--- config.mk ---
export PLATFORM = ihp-sg13g2
export DESIGN_NAME = dispatch_stage
export DESIGN_NICKNAME = d
export VERILOG_FILES = /design/src/rtl/common_pkg.sv /design/src/rtl/dispatch_fifo.sv /design/src/rtl/dispatch_stage.sv
export SDC_FILE = /design/constraint.sdc
export NUM_CORES = 1
export LEC_CHECK = 0
export BUFFER_PORTS_ARGS = -buffer_cell sg13g2_buf_2
export CORE_MARGIN = 18
export CORE_UTILIZATION = 49
export CTS_CLUSTER_DIAMETER = 200
export CTS_CLUSTER_SIZE = 8
export DETAILED_ROUTE_END_ITERATION = 12
export GPL_TIMING_DRIVEN = 0
export PLACE_DENSITY = 0.78
export SLEW_MARGIN = 20
export SYNTH_ARGS = -nofsm -noshare
export SYNTH_HDL_FRONTEND = slang
export SYNTH_SLANG_ARGS = --single-unit
--- constraint.sdc ---
create_clock -name clk -period 1.25 [get_ports clk]
set_input_delay 0.375 -clock clk [delete_from_list [all_inputs] [get_ports clk]]
set_output_delay 0.375 -clock clk [all_outputs]
set_load 0.01 [all_outputs]
--- src/rtl/common_pkg.sv ---
// common_pkg
// Shared constants and types for the dispatch stage.
//   ROB_IDX_W        : default width of a ROB index
//   PAYLOAD_W        : default width of a decoded-instruction payload
//   dispatch_entry_t : one buffered instruction (payload + branch flag)
//   dispatch_state_e : occupancy of the dispatch buffer
package common_pkg;

  localparam int ROB_IDX_W = 4;
  localparam int PAYLOAD_W = 32;

  typedef struct packed {
    logic [PAYLOAD_W-1:0] payload;
    logic                 is_branch;
  } dispatch_entry_t;

  typedef enum logic [1:0] {
    EMPTY   = 2'd0,
    PARTIAL = 2'd1,
    FULL    = 2'd2
  } dispatch_state_e;

endpackage

--- src/rtl/dispatch_fifo.sv ---
// dispatch_fifo
// In-order storage for the dispatch stage: circular buffer with registered
// head/tail pointers and an occupancy count.
// Ports:
//   clk, reset_n : clock and asynchronous active-low reset
//   push         : write push_data at tail (caller guarantees not full)
//   pop          : retire the head entry (caller guarantees not empty)
//   clear        : drop every entry and rewind both pointers; beats push/pop
//   push_data    : entry to write
//   head_data    : entry currently at the head slot
//   state        : EMPTY / PARTIAL / FULL, decoded from the registered count
module dispatch_fifo
  import common_pkg::*;
#(
  parameter int DEPTH = 2
) (
  input  logic            clk,
  input  logic            reset_n,
  input  logic            push,
  input  logic            pop,
  input  logic            clear,
  input  dispatch_entry_t push_data,
  output dispatch_entry_t head_data,
  output dispatch_state_e state
);

  localparam int PTR_W = (DEPTH > 1) ? $clog2(DEPTH) : 1;
  localparam int CNT_W = $clog2(DEPTH + 1);

  dispatch_entry_t      mem [DEPTH];
  logic [PTR_W-1:0]     head;
  logic [PTR_W-1:0]     tail;
  logic [CNT_W-1:0]     count;

  // DEPTH is a power of two, so pointers wrap by natural overflow.
  always_ff @(posedge clk or negedge reset_n) begin
    if (!reset_n) begin
      head  <= '0;
      tail  <= '0;
      count <= '0;
      for (int i = 0; i < DEPTH; i++) begin
        mem[i] <= '0;
      end
    end else if (clear) begin
      head  <= '0;
      tail  <= '0;
      count <= '0;
    end else begin
      if (push) begin
        mem[tail] <= push_data;
        tail      <= tail + PTR_W'(1);
      end
      if (pop) begin
        head <= head + PTR_W'(1);
      end
      unique case ({push, pop})
        2'b10:   count <= count + CNT_W'(1);
        2'b01:   count <= count - CNT_W'(1);
        default: count <= count;
      endcase
    end
  end

  assign head_data = mem[head];

  always_comb begin
    state = PARTIAL;
    if (count == '0) begin
      state = EMPTY;
    end else if (count == CNT_W'(DEPTH)) begin
      state = FULL;
    end
  end

endmodule

--- src/rtl/dispatch_stage.sv ---
// dispatch_stage
// In-order dispatch buffer between decode and the ROB / reservation stations.
// The oldest buffered instruction is sent to the RS in the same cycle the ROB
// allocates its entry, tagged with the ROB index granted. A mispredict flush
// discards everything buffered.
// Ports:
//   clk, reset_n                      : clock, asynchronous active-low reset
//   dec_valid/dec_ready               : decode handshake
//   dec_payload/dec_is_branch         : incoming decoded instruction
//   rob_full/rob_alloc_id             : ROB availability and granted index
//   rob_dispatch_en                   : allocate a ROB entry this cycle
//   rs_ready/rs_valid                 : RS availability and write strobe
//   rs_payload/rs_is_branch/rs_rob_id : RS write data (head entry + ROB tag)
//   flush                             : branch mispredict, discards the buffer
//   stall_count                       : saturating count of blocked-head cycles
module dispatch_stage #(
  parameter int ROB_IDX_W = common_pkg::ROB_IDX_W,
  parameter int PAYLOAD_W = common_pkg::PAYLOAD_W,
  parameter int BUF_DEPTH = 2
) (
  input  logic                 clk,
  input  logic                 reset_n,
  input  logic                 dec_valid,
  output logic                 dec_ready,
  input  logic [PAYLOAD_W-1:0] dec_payload,
  input  logic                 dec_is_branch,
  input  logic                 rob_full,
  input  logic [ROB_IDX_W-1:0] rob_alloc_id,
  output logic                 rob_dispatch_en,
  input  logic                 rs_ready,
  output logic                 rs_valid,
  output logic [PAYLOAD_W-1:0] rs_payload,
  output logic                 rs_is_branch,
  output logic [ROB_IDX_W-1:0] rs_rob_id,
  input  logic                 flush,
  output logic [15:0]          stall_count
);

  import common_pkg::*;

  dispatch_entry_t push_data;
  dispatch_entry_t head_data;
  dispatch_state_e state;
  logic            enqueue;
  logic            dispatch;
  logic            has_entry;

  // Ready comes only from registered occupancy, so a FULL buffer refuses a
  // new instruction even when its head leaves in the same cycle.
  assign dec_ready = (state != FULL);
  assign has_entry = (state != EMPTY);

  assign enqueue  = dec_valid & dec_ready & ~flush;
  assign dispatch = has_entry & ~rob_full & rs_ready & ~flush;

  assign push_data.payload   = dec_payload;
  assign push_data.is_branch = dec_is_branch;

  dispatch_fifo #(
    .DEPTH(BUF_DEPTH)
  ) u_fifo (
    .clk       (clk),
    .reset_n   (reset_n),
    .push      (enqueue),
    .pop       (dispatch),
    .clear     (flush),
    .push_data (push_data),
    .head_data (head_data),
    .state     (state)
  );

  // ROB allocation and RS write are one event; both strobes share one source.
  assign rob_dispatch_en = dispatch;
  assign rs_valid        = dispatch;
  assign rs_payload      = head_data.payload;
  assign rs_is_branch    = head_data.is_branch;
  assign rs_rob_id       = rob_alloc_id;

  // Counts cycles where an instruction waits on ROB/RS; survives flushes.
  always_ff @(posedge clk or negedge reset_n) begin
    if (!reset_n) begin
      stall_count <= '0;
    end else if (has_entry && !flush && !dispatch && stall_count != 16'hFFFF) begin
      stall_count <= stall_count + 16'd1;
    end
  end

endmodule

--- ihp-sg13g2_excerpts/config.mk ---
# Excerpt of ihp-sg13g2/config.mk
# The design's config.mk overrides what is set with ?=.
export DONT_USE_CELLS += \
sg13g2_lgcp_1 \
sg13g2_sighold \
sg13g2_slgcp_1 \
sg13g2_dfrbp_2
export IO_PLACER_V ?= Metal2
export IO_PLACER_H ?= Metal3
export CORE_MARGIN ?= 17.5
export PLACE_DENSITY ?= 0.65
export MIN_ROUTING_LAYER    ?= Metal2
export MAX_ROUTING_LAYER    ?= Metal5
--- ihp-sg13g2_excerpts/tech.lef ---
# Excerpt of ihp-sg13g2/lef/sg13g2_tech.lef
LAYER Metal2
  TYPE ROUTING ;
  DIRECTION VERTICAL ;
  PITCH 0.48 ;
  WIDTH 0.20 ;
END Metal2
LAYER Metal3
  TYPE ROUTING ;
  DIRECTION HORIZONTAL ;
  PITCH 0.42 ;
  WIDTH 0.20 ;
END Metal3
LAYER Metal4
  TYPE ROUTING ;
  DIRECTION VERTICAL ;
  PITCH 0.48 ;
  WIDTH 0.20 ;
END Metal4
LAYER Metal5
  TYPE ROUTING ;
  DIRECTION HORIZONTAL ;
  PITCH 0.42 ;
  WIDTH 0.20 ;
END Metal5
# Excerpt of ihp-sg13g2/lef/sg13g2_stdcell.lef
SITE CoreSite
  CLASS CORE ;
  SIZE 0.48 BY 3.78 ;
END CoreSite
--- ihp-sg13g2_excerpts/setRC.tcl ---
# Excerpt of ihp-sg13g2/setRC.tcl
# Resistance in kohm and capacitance in pF, per um of wire. Final timing uses extracted values instead.
set_layer_rc -layer Metal2 -resistance 2.53519E-03 -capacitance 1.69121E-04
set_layer_rc -layer Metal3 -resistance 1.54329E-03 -capacitance 1.82832E-04
set_layer_rc -layer Metal4 -resistance 6.31424E-04 -capacitance 1.66454E-04
set_layer_rc -layer Metal5 -resistance 6.84051E-04 -capacitance 8.57431E-05
set_wire_rc -signal -resistance 2.07259E-03 -capacitance 1.73072E-04
set_wire_rc -clock -resistance 2.48603E-03 -capacitance 1.44812E-04
--- ihp-sg13g2_excerpts/cells.lib ---
/* Excerpt of the cell library that the flow read, with its values unchanged. It holds, for a
   selection of cell families, the type with the most instances after synthesis. Some cells of the
   worst setup path after synthesis are included. Delay tables are given for some arcs of that path.
   Other cells, attributes and tables are omitted. */
/* ihp-sg13g2/lib/sg13g2_stdcell_typ_1p20V_25C.lib */
library (sg13g2_stdcell_typ_1p20V_25C) {
  delay_model : table_lookup;
  capacitive_load_unit (1,pf);
  leakage_power_unit : "1pW";
  time_unit : "1ns";
  voltage_unit : "1V";
  nom_temperature : 25;
  nom_voltage : 1.2;
  operating_conditions (sg13g2_stdcell_typ_1p20V_25C) {
    process : 1;
    temperature : 25;
    voltage : 1.2;
  }
  lu_table_template (TIMING_DELAY_7x7ds1) {
    variable_1 : input_net_transition;
    variable_2 : total_output_net_capacitance;
  }
  cell (sg13g2_a21oi_1) {
    area : 9.072;
    cell_leakage_power : 114.477;
    pin (Y) {
      direction : "output";
      function : "!((A1*A2)+B1)";
      max_capacitance : 0.3;
    }
    pin (A1) {
      direction : "input";
      capacitance : 0.00301392;
      rise_capacitance : 0.00298592;
      fall_capacitance : 0.00304192;
    }
    pin (A2) {
      direction : "input";
      capacitance : 0.00304949;
      rise_capacitance : 0.00309582;
      fall_capacitance : 0.00300316;
    }
    pin (B1) {
      direction : "input";
      capacitance : 0.00287829;
      rise_capacitance : 0.0029488;
      fall_capacitance : 0.00280779;
    }
  }
  cell (sg13g2_buf_1) {
    area : 7.2576;
    pin (X) {
      direction : "output";
      function : "A";
      max_capacitance : 0.3;
      timing () {
        related_pin : "A";
        timing_sense : positive_unate;
        timing_type : combinational;
        cell_rise (TIMING_DELAY_7x7ds1) {
          index_1 ("0.0186, 0.0966, 0.174, 0.3294, 0.6408, 1.263, 2.5074");
          index_2 ("0.001, 0.0234, 0.039, 0.0648, 0.108, 0.18, 0.3");
          values ( \
            "0.0497009, 0.115315, 0.158891, 0.230819, 0.350969, 0.551218, 0.884669", \
            "0.0829743, 0.149228, 0.192875, 0.26469, 0.385024, 0.585176, 0.91895", \
            "0.103788, 0.170779, 0.214343, 0.286279, 0.406452, 0.606907, 0.940268", \
            "0.132908, 0.202704, 0.246186, 0.317797, 0.437829, 0.63809, 0.971759", \
            "0.172056, 0.249008, 0.292117, 0.363637, 0.483223, 0.683356, 1.01661", \
            "0.224761, 0.315172, 0.358203, 0.429152, 0.5489, 0.747993, 1.08054", \
            "0.295565, 0.406667, 0.45348, 0.525325, 0.64542, 0.845755, 1.1786" \
          );
        }
      }
    }
    pin (A) {
      direction : "input";
      capacitance : 0.00226339;
      rise_capacitance : 0.00229273;
      fall_capacitance : 0.00223405;
    }
  }
  cell (sg13g2_dfrbpq_1) {
    area : 48.9888;
    cell_leakage_power : 510.516;
    pin (Q) {
      direction : "output";
      function : "IQ";
      max_capacitance : 0.3;
    }
    pin (CLK) {
      direction : "input";
      capacitance : 0.00276968;
      rise_capacitance : 0.00296935;
      fall_capacitance : 0.00253673;
    }
    pin (D) {
      direction : "input";
      capacitance : 0.00141962;
      rise_capacitance : 0.00140953;
      fall_capacitance : 0.00142972;
    }
    pin (RESET_B) {
      direction : "input";
      capacitance : 0.00508666;
      rise_capacitance : 0.00509659;
      fall_capacitance : 0.00507838;
    }
    ff (IQ,IQN) {
      clear : "RESET_B'";
      clocked_on : "CLK";
      next_state : "D";
    }
  }
  cell (sg13g2_mux2_1) {
    area : 18.144;
    cell_leakage_power : 246.339;
    pin (X) {
      direction : "output";
      function : "(!S*A0)+(S*A1)";
      max_capacitance : 0.3;
    }
    pin (A0) {
      direction : "input";
      capacitance : 0.00278055;
      rise_capacitance : 0.00282301;
      fall_capacitance : 0.00273808;
    }
    pin (A1) {
      direction : "input";
      capacitance : 0.00288461;
      rise_capacitance : 0.0029269;
      fall_capacitance : 0.00284232;
    }
    pin (S) {
      direction : "input";
      capacitance : 0.00505031;
      rise_capacitance : 0.00509659;
      fall_capacitance : 0.00500403;
    }
  }
  cell (sg13g2_nand2b_1) {
    area : 9.072;
    pin (Y) {
      direction : "output";
      function : "!(!A_N*B)";
      max_capacitance : 0.3;
      timing () {
        related_pin : "A_N";
        timing_sense : positive_unate;
        timing_type : combinational;
        cell_fall (TIMING_DELAY_7x7ds1) {
          index_1 ("0.0186, 0.0966, 0.174, 0.3294, 0.6408, 1.263, 2.5074");
          index_2 ("0.001, 0.0234, 0.039, 0.0648, 0.108, 0.18, 0.3");
          values ( \
            "0.0626503, 0.158686, 0.222765, 0.32854, 0.505194, 0.799829, 1.29049", \
            "0.0948581, 0.191487, 0.25572, 0.361616, 0.538731, 0.83314, 1.32399", \
            "0.11484, 0.211766, 0.276001, 0.381948, 0.558875, 0.853438, 1.34449", \
            "0.142651, 0.240671, 0.305152, 0.411212, 0.588038, 0.882696, 1.37386", \
            "0.179495, 0.280579, 0.34457, 0.450354, 0.627321, 0.922105, 1.41301", \
            "0.224471, 0.333789, 0.397423, 0.502937, 0.67897, 0.973889, 1.46451", \
            "0.27708, 0.403655, 0.467955, 0.573956, 0.750569, 1.04411, 1.53455" \
          );
        }
      }
    }
    pin (A_N) {
      direction : "input";
      capacitance : 0.00224218;
      rise_capacitance : 0.0022721;
      fall_capacitance : 0.00221226;
    }
    pin (B) {
      direction : "input";
      capacitance : 0.00302537;
      rise_capacitance : 0.00314371;
      fall_capacitance : 0.00290704;
    }
  }
  cell (sg13g2_nor2_1) {
    area : 7.2576;
    cell_leakage_power : 82.9235;
    pin (Y) {
      direction : "output";
      function : "!(A+B)";
      max_capacitance : 0.3;
    }
    pin (A) {
      direction : "input";
      capacitance : 0.00304068;
      rise_capacitance : 0.00301218;
      fall_capacitance : 0.00306918;
    }
    pin (B) {
      direction : "input";
      capacitance : 0.00291906;
      rise_capacitance : 0.00299277;
      fall_capacitance : 0.00284534;
    }
  }
  cell (sg13g2_nor3_1) {
    area : 9.072;
    pin (Y) {
      direction : "output";
      function : "!(A+B+C)";
      max_capacitance : 0.3;
      timing () {
        related_pin : "B";
        timing_sense : negative_unate;
        timing_type : combinational;
        cell_rise (TIMING_DELAY_7x7ds1) {
          index_1 ("0.0186, 0.0966, 0.174, 0.3294, 0.6408, 1.263, 2.5074");
          index_2 ("0.001, 0.0234, 0.039, 0.0648, 0.108, 0.18, 0.3");
          values ( \
            "0.0713288, 0.270165, 0.406929, 0.632144, 1.00944, 1.63824, 2.68612", \
            "0.0964829, 0.298894, 0.436026, 0.66196, 1.03993, 1.66866, 2.71678", \
            "0.112423, 0.325133, 0.462346, 0.688677, 1.06671, 1.69619, 2.74478", \
            "0.133441, 0.375226, 0.51581, 0.743072, 1.12124, 1.75103, 2.80035", \
            "0.161297, 0.45986, 0.614888, 0.851935, 1.23404, 1.86441, 2.91316", \
            "0.203621, 0.587076, 0.772111, 1.03961, 1.44614, 2.08793, 3.13766", \
            "0.268895, 0.768212, 1.00489, 1.33168, 1.80298, 2.50073, 3.58586" \
          );
        }
      }
    }
    pin (A) {
      direction : "input";
      capacitance : 0.00301098;
      rise_capacitance : 0.00297013;
      fall_capacitance : 0.00305182;
    }
    pin (B) {
      direction : "input";
      capacitance : 0.00302226;
      rise_capacitance : 0.00301265;
      fall_capacitance : 0.00303188;
    }
    pin (C) {
      direction : "input";
      capacitance : 0.00289876;
      rise_capacitance : 0.00297618;
      fall_capacitance : 0.00282134;
    }
  }
}
# == Cells and area after synthesis, for the excerpt's cell types ==
# synth_cell_usage
cell_type,n,area_um2
mux2_1,101,1832.5
dfrbpq_1,86,4213.0
a21oi_1,12,108.9
nor2_1,11,79.8
buf_1,10,72.6
nand2b_1,5,45.4
nor3_1,3,27.2
types not in the excerpt (22),66,751.2
all cells,294,7130.6

# == Cell delays on the worst setup path before layout ==
# Ideal clock, no wire load.
# synth_launch
path_type,input -> output
input_arrival_ns,0.3750
# synth_arcs
cell_type,arc,edge_in_out,input_transition_ns,fanout,load_pF,arc_delay_ns
nand2b_1,A_N to Y,fall to fall,0.0000,3,0.0090,0.0892
nor3_1,B to Y,fall to rise,0.0654,4,0.0181,0.2400
buf_1,A to X,rise to rise,0.2619,1,0.0100,0.1478
# synth_path_end
arrival_time_ns,0.8520
required_time_ns,0.8750
slack_ns,0.0230

==> flow_summary_export.csv <==
group,metric,value,unit
outcome,status,"finished, violations left",
outcome,violations,"fanout limit, setup timing",
setup_path,regToRegEndpoint,"u_fifo.head$_DFFE_PN0P_",
min_path,hold_end,"u_fifo.mem[12]$_DFFE_PN0P_",
timing,drv_slew,0,
setup_path,worstPathCellList,"buf_2, buf_2, mux2_1, buf_2",
routing,ant_nets,0,
clock_tree,postCtsHoldBufs,0,
power_and_ir_drop,pwr-share-comb,0.172,
synth,syn_area_per_cell,24.3,µm²
final_layout,area_growth,29.2,%
timing,final-hold-violation-count,0,
power_and_ir_drop,p_per_area,874,nW/µm²
routing,wirelength,14.3,mm
clock_tree,cts.clk_slew.worst_paths,40,ps
final_layout,insertedDiodeCount,0,
power_and_ir_drop,clkPwrFrac,0.213,
setup_path,cp_num_buf_inv,3,
grt,grtUsageTotal,0.0796,
setup_path,crit_type,"register to output pin",
timing,drv_fanout,1,
clock_tree,cts_made_buffers,17,
synth,ys_ff_latch,86,
min_path,worstHoldPathCells,2,
power_and_ir_drop,switching_share,0.193,
clock_tree,cts_tree,"done",
routing,drc,0,
routing,drt-pass1-iter-count,4,
min_path,hold_class,"input port to register",
power_and_ir_drop,switchingPower,1.55,mW
floorplanning,num_rows,31,
floorplanning,dieWidth,157,µm
placement,gp_congestion,0.536,
setup_path,critPathTopFamily,"buffers and inverters",
grt,antenna_found_initial,0,
timing,maxSlewHeadroom,0.856,
synth,synth_cells,294,
grt,gr-total-overflow,0,
placement,io_buffers,94,
timing,worstMarginPinSlew,362,ps
run,maxCapViolCount,0,
routing,vias,2882,
clock_tree,cts.sinks,86,
clock_tree,cts_buffer_depth,2,
timing,rsz0062_at_grt,"yes",
final_layout,drive_gt1_frac,0.348,
timing,setup_viol,36,
setup_path,r2r-start,"u_fifo.count[0]$_DFFE_PN0P_",
setup_path,cp_data_required_time,880,ps
floorplanning,num_io_pins,99,
synth,synth-seq-area-share,0.591,
timing,fmax,718,MHz
grt,grt_max_degree,17,
final_layout,final_area,9220,µm²
timing,finalCritPeriodShare,1.11,
synth,syn_area,7130,µm²
setup_path,timing.critical_path.to_type,"output pin",
power_and_ir_drop,p_int,6.50,mW
final_layout,num-nets-final,504,
final_layout,fillCellCount,658,
routing,avgViaCountPerCell,6.14,
routing,wl_per_cell,30.5,µm
setup_path,critPathLaunchType,"register",
final_layout,most-common-layout-cells,"buf_2, mux2_1, dfrbpq_1",
final_layout,layout_commonest_cell,"buf_2",
setup_path,rrSetupSlack,-120,ps
floorplanning,dieArea,24500,µm²
grt,grt_pass1_vias,3122,
timing,fin_skew,5.66,ps
power_and_ir_drop,p_leak,380,nW
setup_path,critPathArrivalTime,1020,ps
power_and_ir_drop,ir_worst_vdd,0.00813,V
clock_tree,cts-root-buf,"buf_4",
grt,grt_first_pass_wirelength,21.7,mm
power_and_ir_drop,power,8.06,mW
floorplanning,dieHeight,157,µm
setup_path,critPathSlowestCell,"dfrbpq_2",
placement,dp_hpwl,10.5,mm
power_and_ir_drop,pwr-share-seq,0.615,
timing,fin_setup_tns,-4300,ps
setup_path,ff2ff_path_depth,14,
routing,drt_iter0_drc,134,
setup_path,cpMostUsedCell,"buf_2",
synth,synth_nets,337,
floorplanning,start_util,0.507,
floorplanning,core_area,14100,µm²
synth,yosysUniqueCellTypes,29,
min_path,min-delay-start,"dec_payload[11]",
floorplanning,nWellTaps,0,
clock_tree,cts.htree.levels,4,
clock_tree,insertion_delay,340,ps
synth,yosysWarnings,1,
timing,period_needed,1390,ps
timing,layout_setup_ws,-143,ps
placement,place_area,8160,µm²
setup_path,cp_max_fo,6,
setup_path,crit_path_max_incr_delay,240,ps
==> metrics by stage <==
step	std cells	hold WS, ps	utilization	setup WS [ps]
4_1_cts	460	218	0.641	-167
5_1_grt	469	199	0.655	-221
3_3_place_gp	388	284	0.568	-407
6_report	469	235	0.655	-143
2_1_floorplan	294	291	-	23.0
3_5_place_dp	413	291	0.581	-605
==> power groups by stage <==
| stage | clock network, mW | logic (mW) | registers (mW) |
|---|---|---|---|
| after floorplan | 0 | 0.782 | 4.91 |
| after global placement | 0 | 1.25 | 4.95 |
| after detailed placement | 0 | 1.31 | 4.99 |
| after CTS | 1.74 | 1.37 | 4.96 |
| after global routing | 1.85 | 1.51 | 5.02 |
| final | 1.71 | 1.39 | 4.95 |
==> kinds of logic (layout without fill, tap and decap cells) <==
kind of cell | after synthesis | count (layout) | synth area share
compound gates | 15 | 15 | 0.0209
simple gates | 61 | 61 | 0.0822
mux | 104 | 104 | 0.265
flops | 86 | 86 | 0.591
buf+inv | 23 | 198 | 0.0305
xor+xnor | 5 | 5 | 0.0102
==> cells in the mapped netlist <==
| cell | n | area share |
|---|---|---|
| or2_1 | 1 | 0.0013 |
| nand2b_2 | 1 | 0.0020 |
| nand2_1 | 9 | 0.0092 |
| nor4_1 | 8 | 0.012 |
| nor3_1 | 3 | 0.0038 |
| mux2_1 | 101 | 0.26 |
| nand3_1 | 6 | 0.0076 |
| or3_1 | 1 | 0.0018 |
| and3_1 | 2 | 0.0036 |
| dfrbpq_1 | 86 | 0.59 |
| nor3_2 | 2 | 0.0046 |
| inv_1 | 6 | 0.0046 |
| nand3b_1 | 1 | 0.0018 |
| buf_4 | 1 | 0.0020 |
| nand4_1 | 5 | 0.0076 |
| and2_1 | 3 | 0.0038 |
| buf_2 | 3 | 0.0038 |
| a21o_1 | 2 | 0.0036 |
| xor2_1 | 5 | 0.010 |
| nor2b_2 | 1 | 0.0018 |
| a21oi_1 | 12 | 0.015 |
| buf_8 | 3 | 0.0099 |
| nor2_1 | 11 | 0.011 |
| a221oi_1 | 1 | 0.0020 |
| mux2_2 | 3 | 0.0084 |
| and4_1 | 1 | 0.0020 |
| nand2_2 | 1 | 0.0015 |
| buf_1 | 10 | 0.010 |
| nand2b_1 | 5 | 0.0064 |
==> worst reg2reg max path, delay by kind of cell (launching register included) <==
| kind | cells | stage delay (ps) |
|---|---|---|
| compound gates | 1 | 100 |
| flops | 1 | 200 |
| buf+inv | 10 | 760 |
| simple gates | 3 | 210 |
==> metal layers <==
layer	wire, µm	up-vias	part of all wire	global-route usage
Metal5	6	-	0.00042	0
Metal4	276	2	0.019	0
Metal3	6230	58	0.44	0.124
Metal2	7770	1354	0.54	0.202
Metal1	-	1468	-	-
==> worst max-delay path by stage <==
stage                                       start                          to  slack, ps  depth (start not counted)
after CTS                 u_fifo.head$_DFFE_PN0P_              rs_payload[21]       -170                          4
final                     u_fifo.head$_DFFE_PN0P_               rs_payload[0]       -140                          4
after global routing      u_fifo.head$_DFFE_PN0P_              rs_payload[18]       -220                          4
after floorplan                          rob_full                    rs_valid         20                          3
after global placement                    reset_n  u_fifo.mem[58]$_DFFE_PN0P_       -410                          1
after detailed placement                    flush  u_fifo.mem[46]$_DFFE_PN0P_       -610                          7
==> state kept, by name, indices dropped and copies added, names as in the netlist <==
register and count:
u_fifo.mem 66, stall_count 16, u_fifo.count 2, u_fifo.head 1
u_fifo.tail 1
==> what timing repair did <==
item | CTS | global route
hold endpoints to repair | 0 | 0
setup buffers | 22 | 10
endpoints found under the setup margin | 83 | 64
resized for setup | 35 | 23
pin swaps | 3 | 3
==> layout make-up <==
type	instances	area, µm²	area share
flip-flops and latches	86	4220	0.458
multi-input cells	185	2730	0.296
repair buffers	151	1580	0.171
clock buffers	17	392	0.0425
plain buffers	14	212	0.0230
clock inverters	10	54.4	0.00591
inverters	6	32.7	0.00354
No activity file was read; power rests on OpenSTA's default activity.
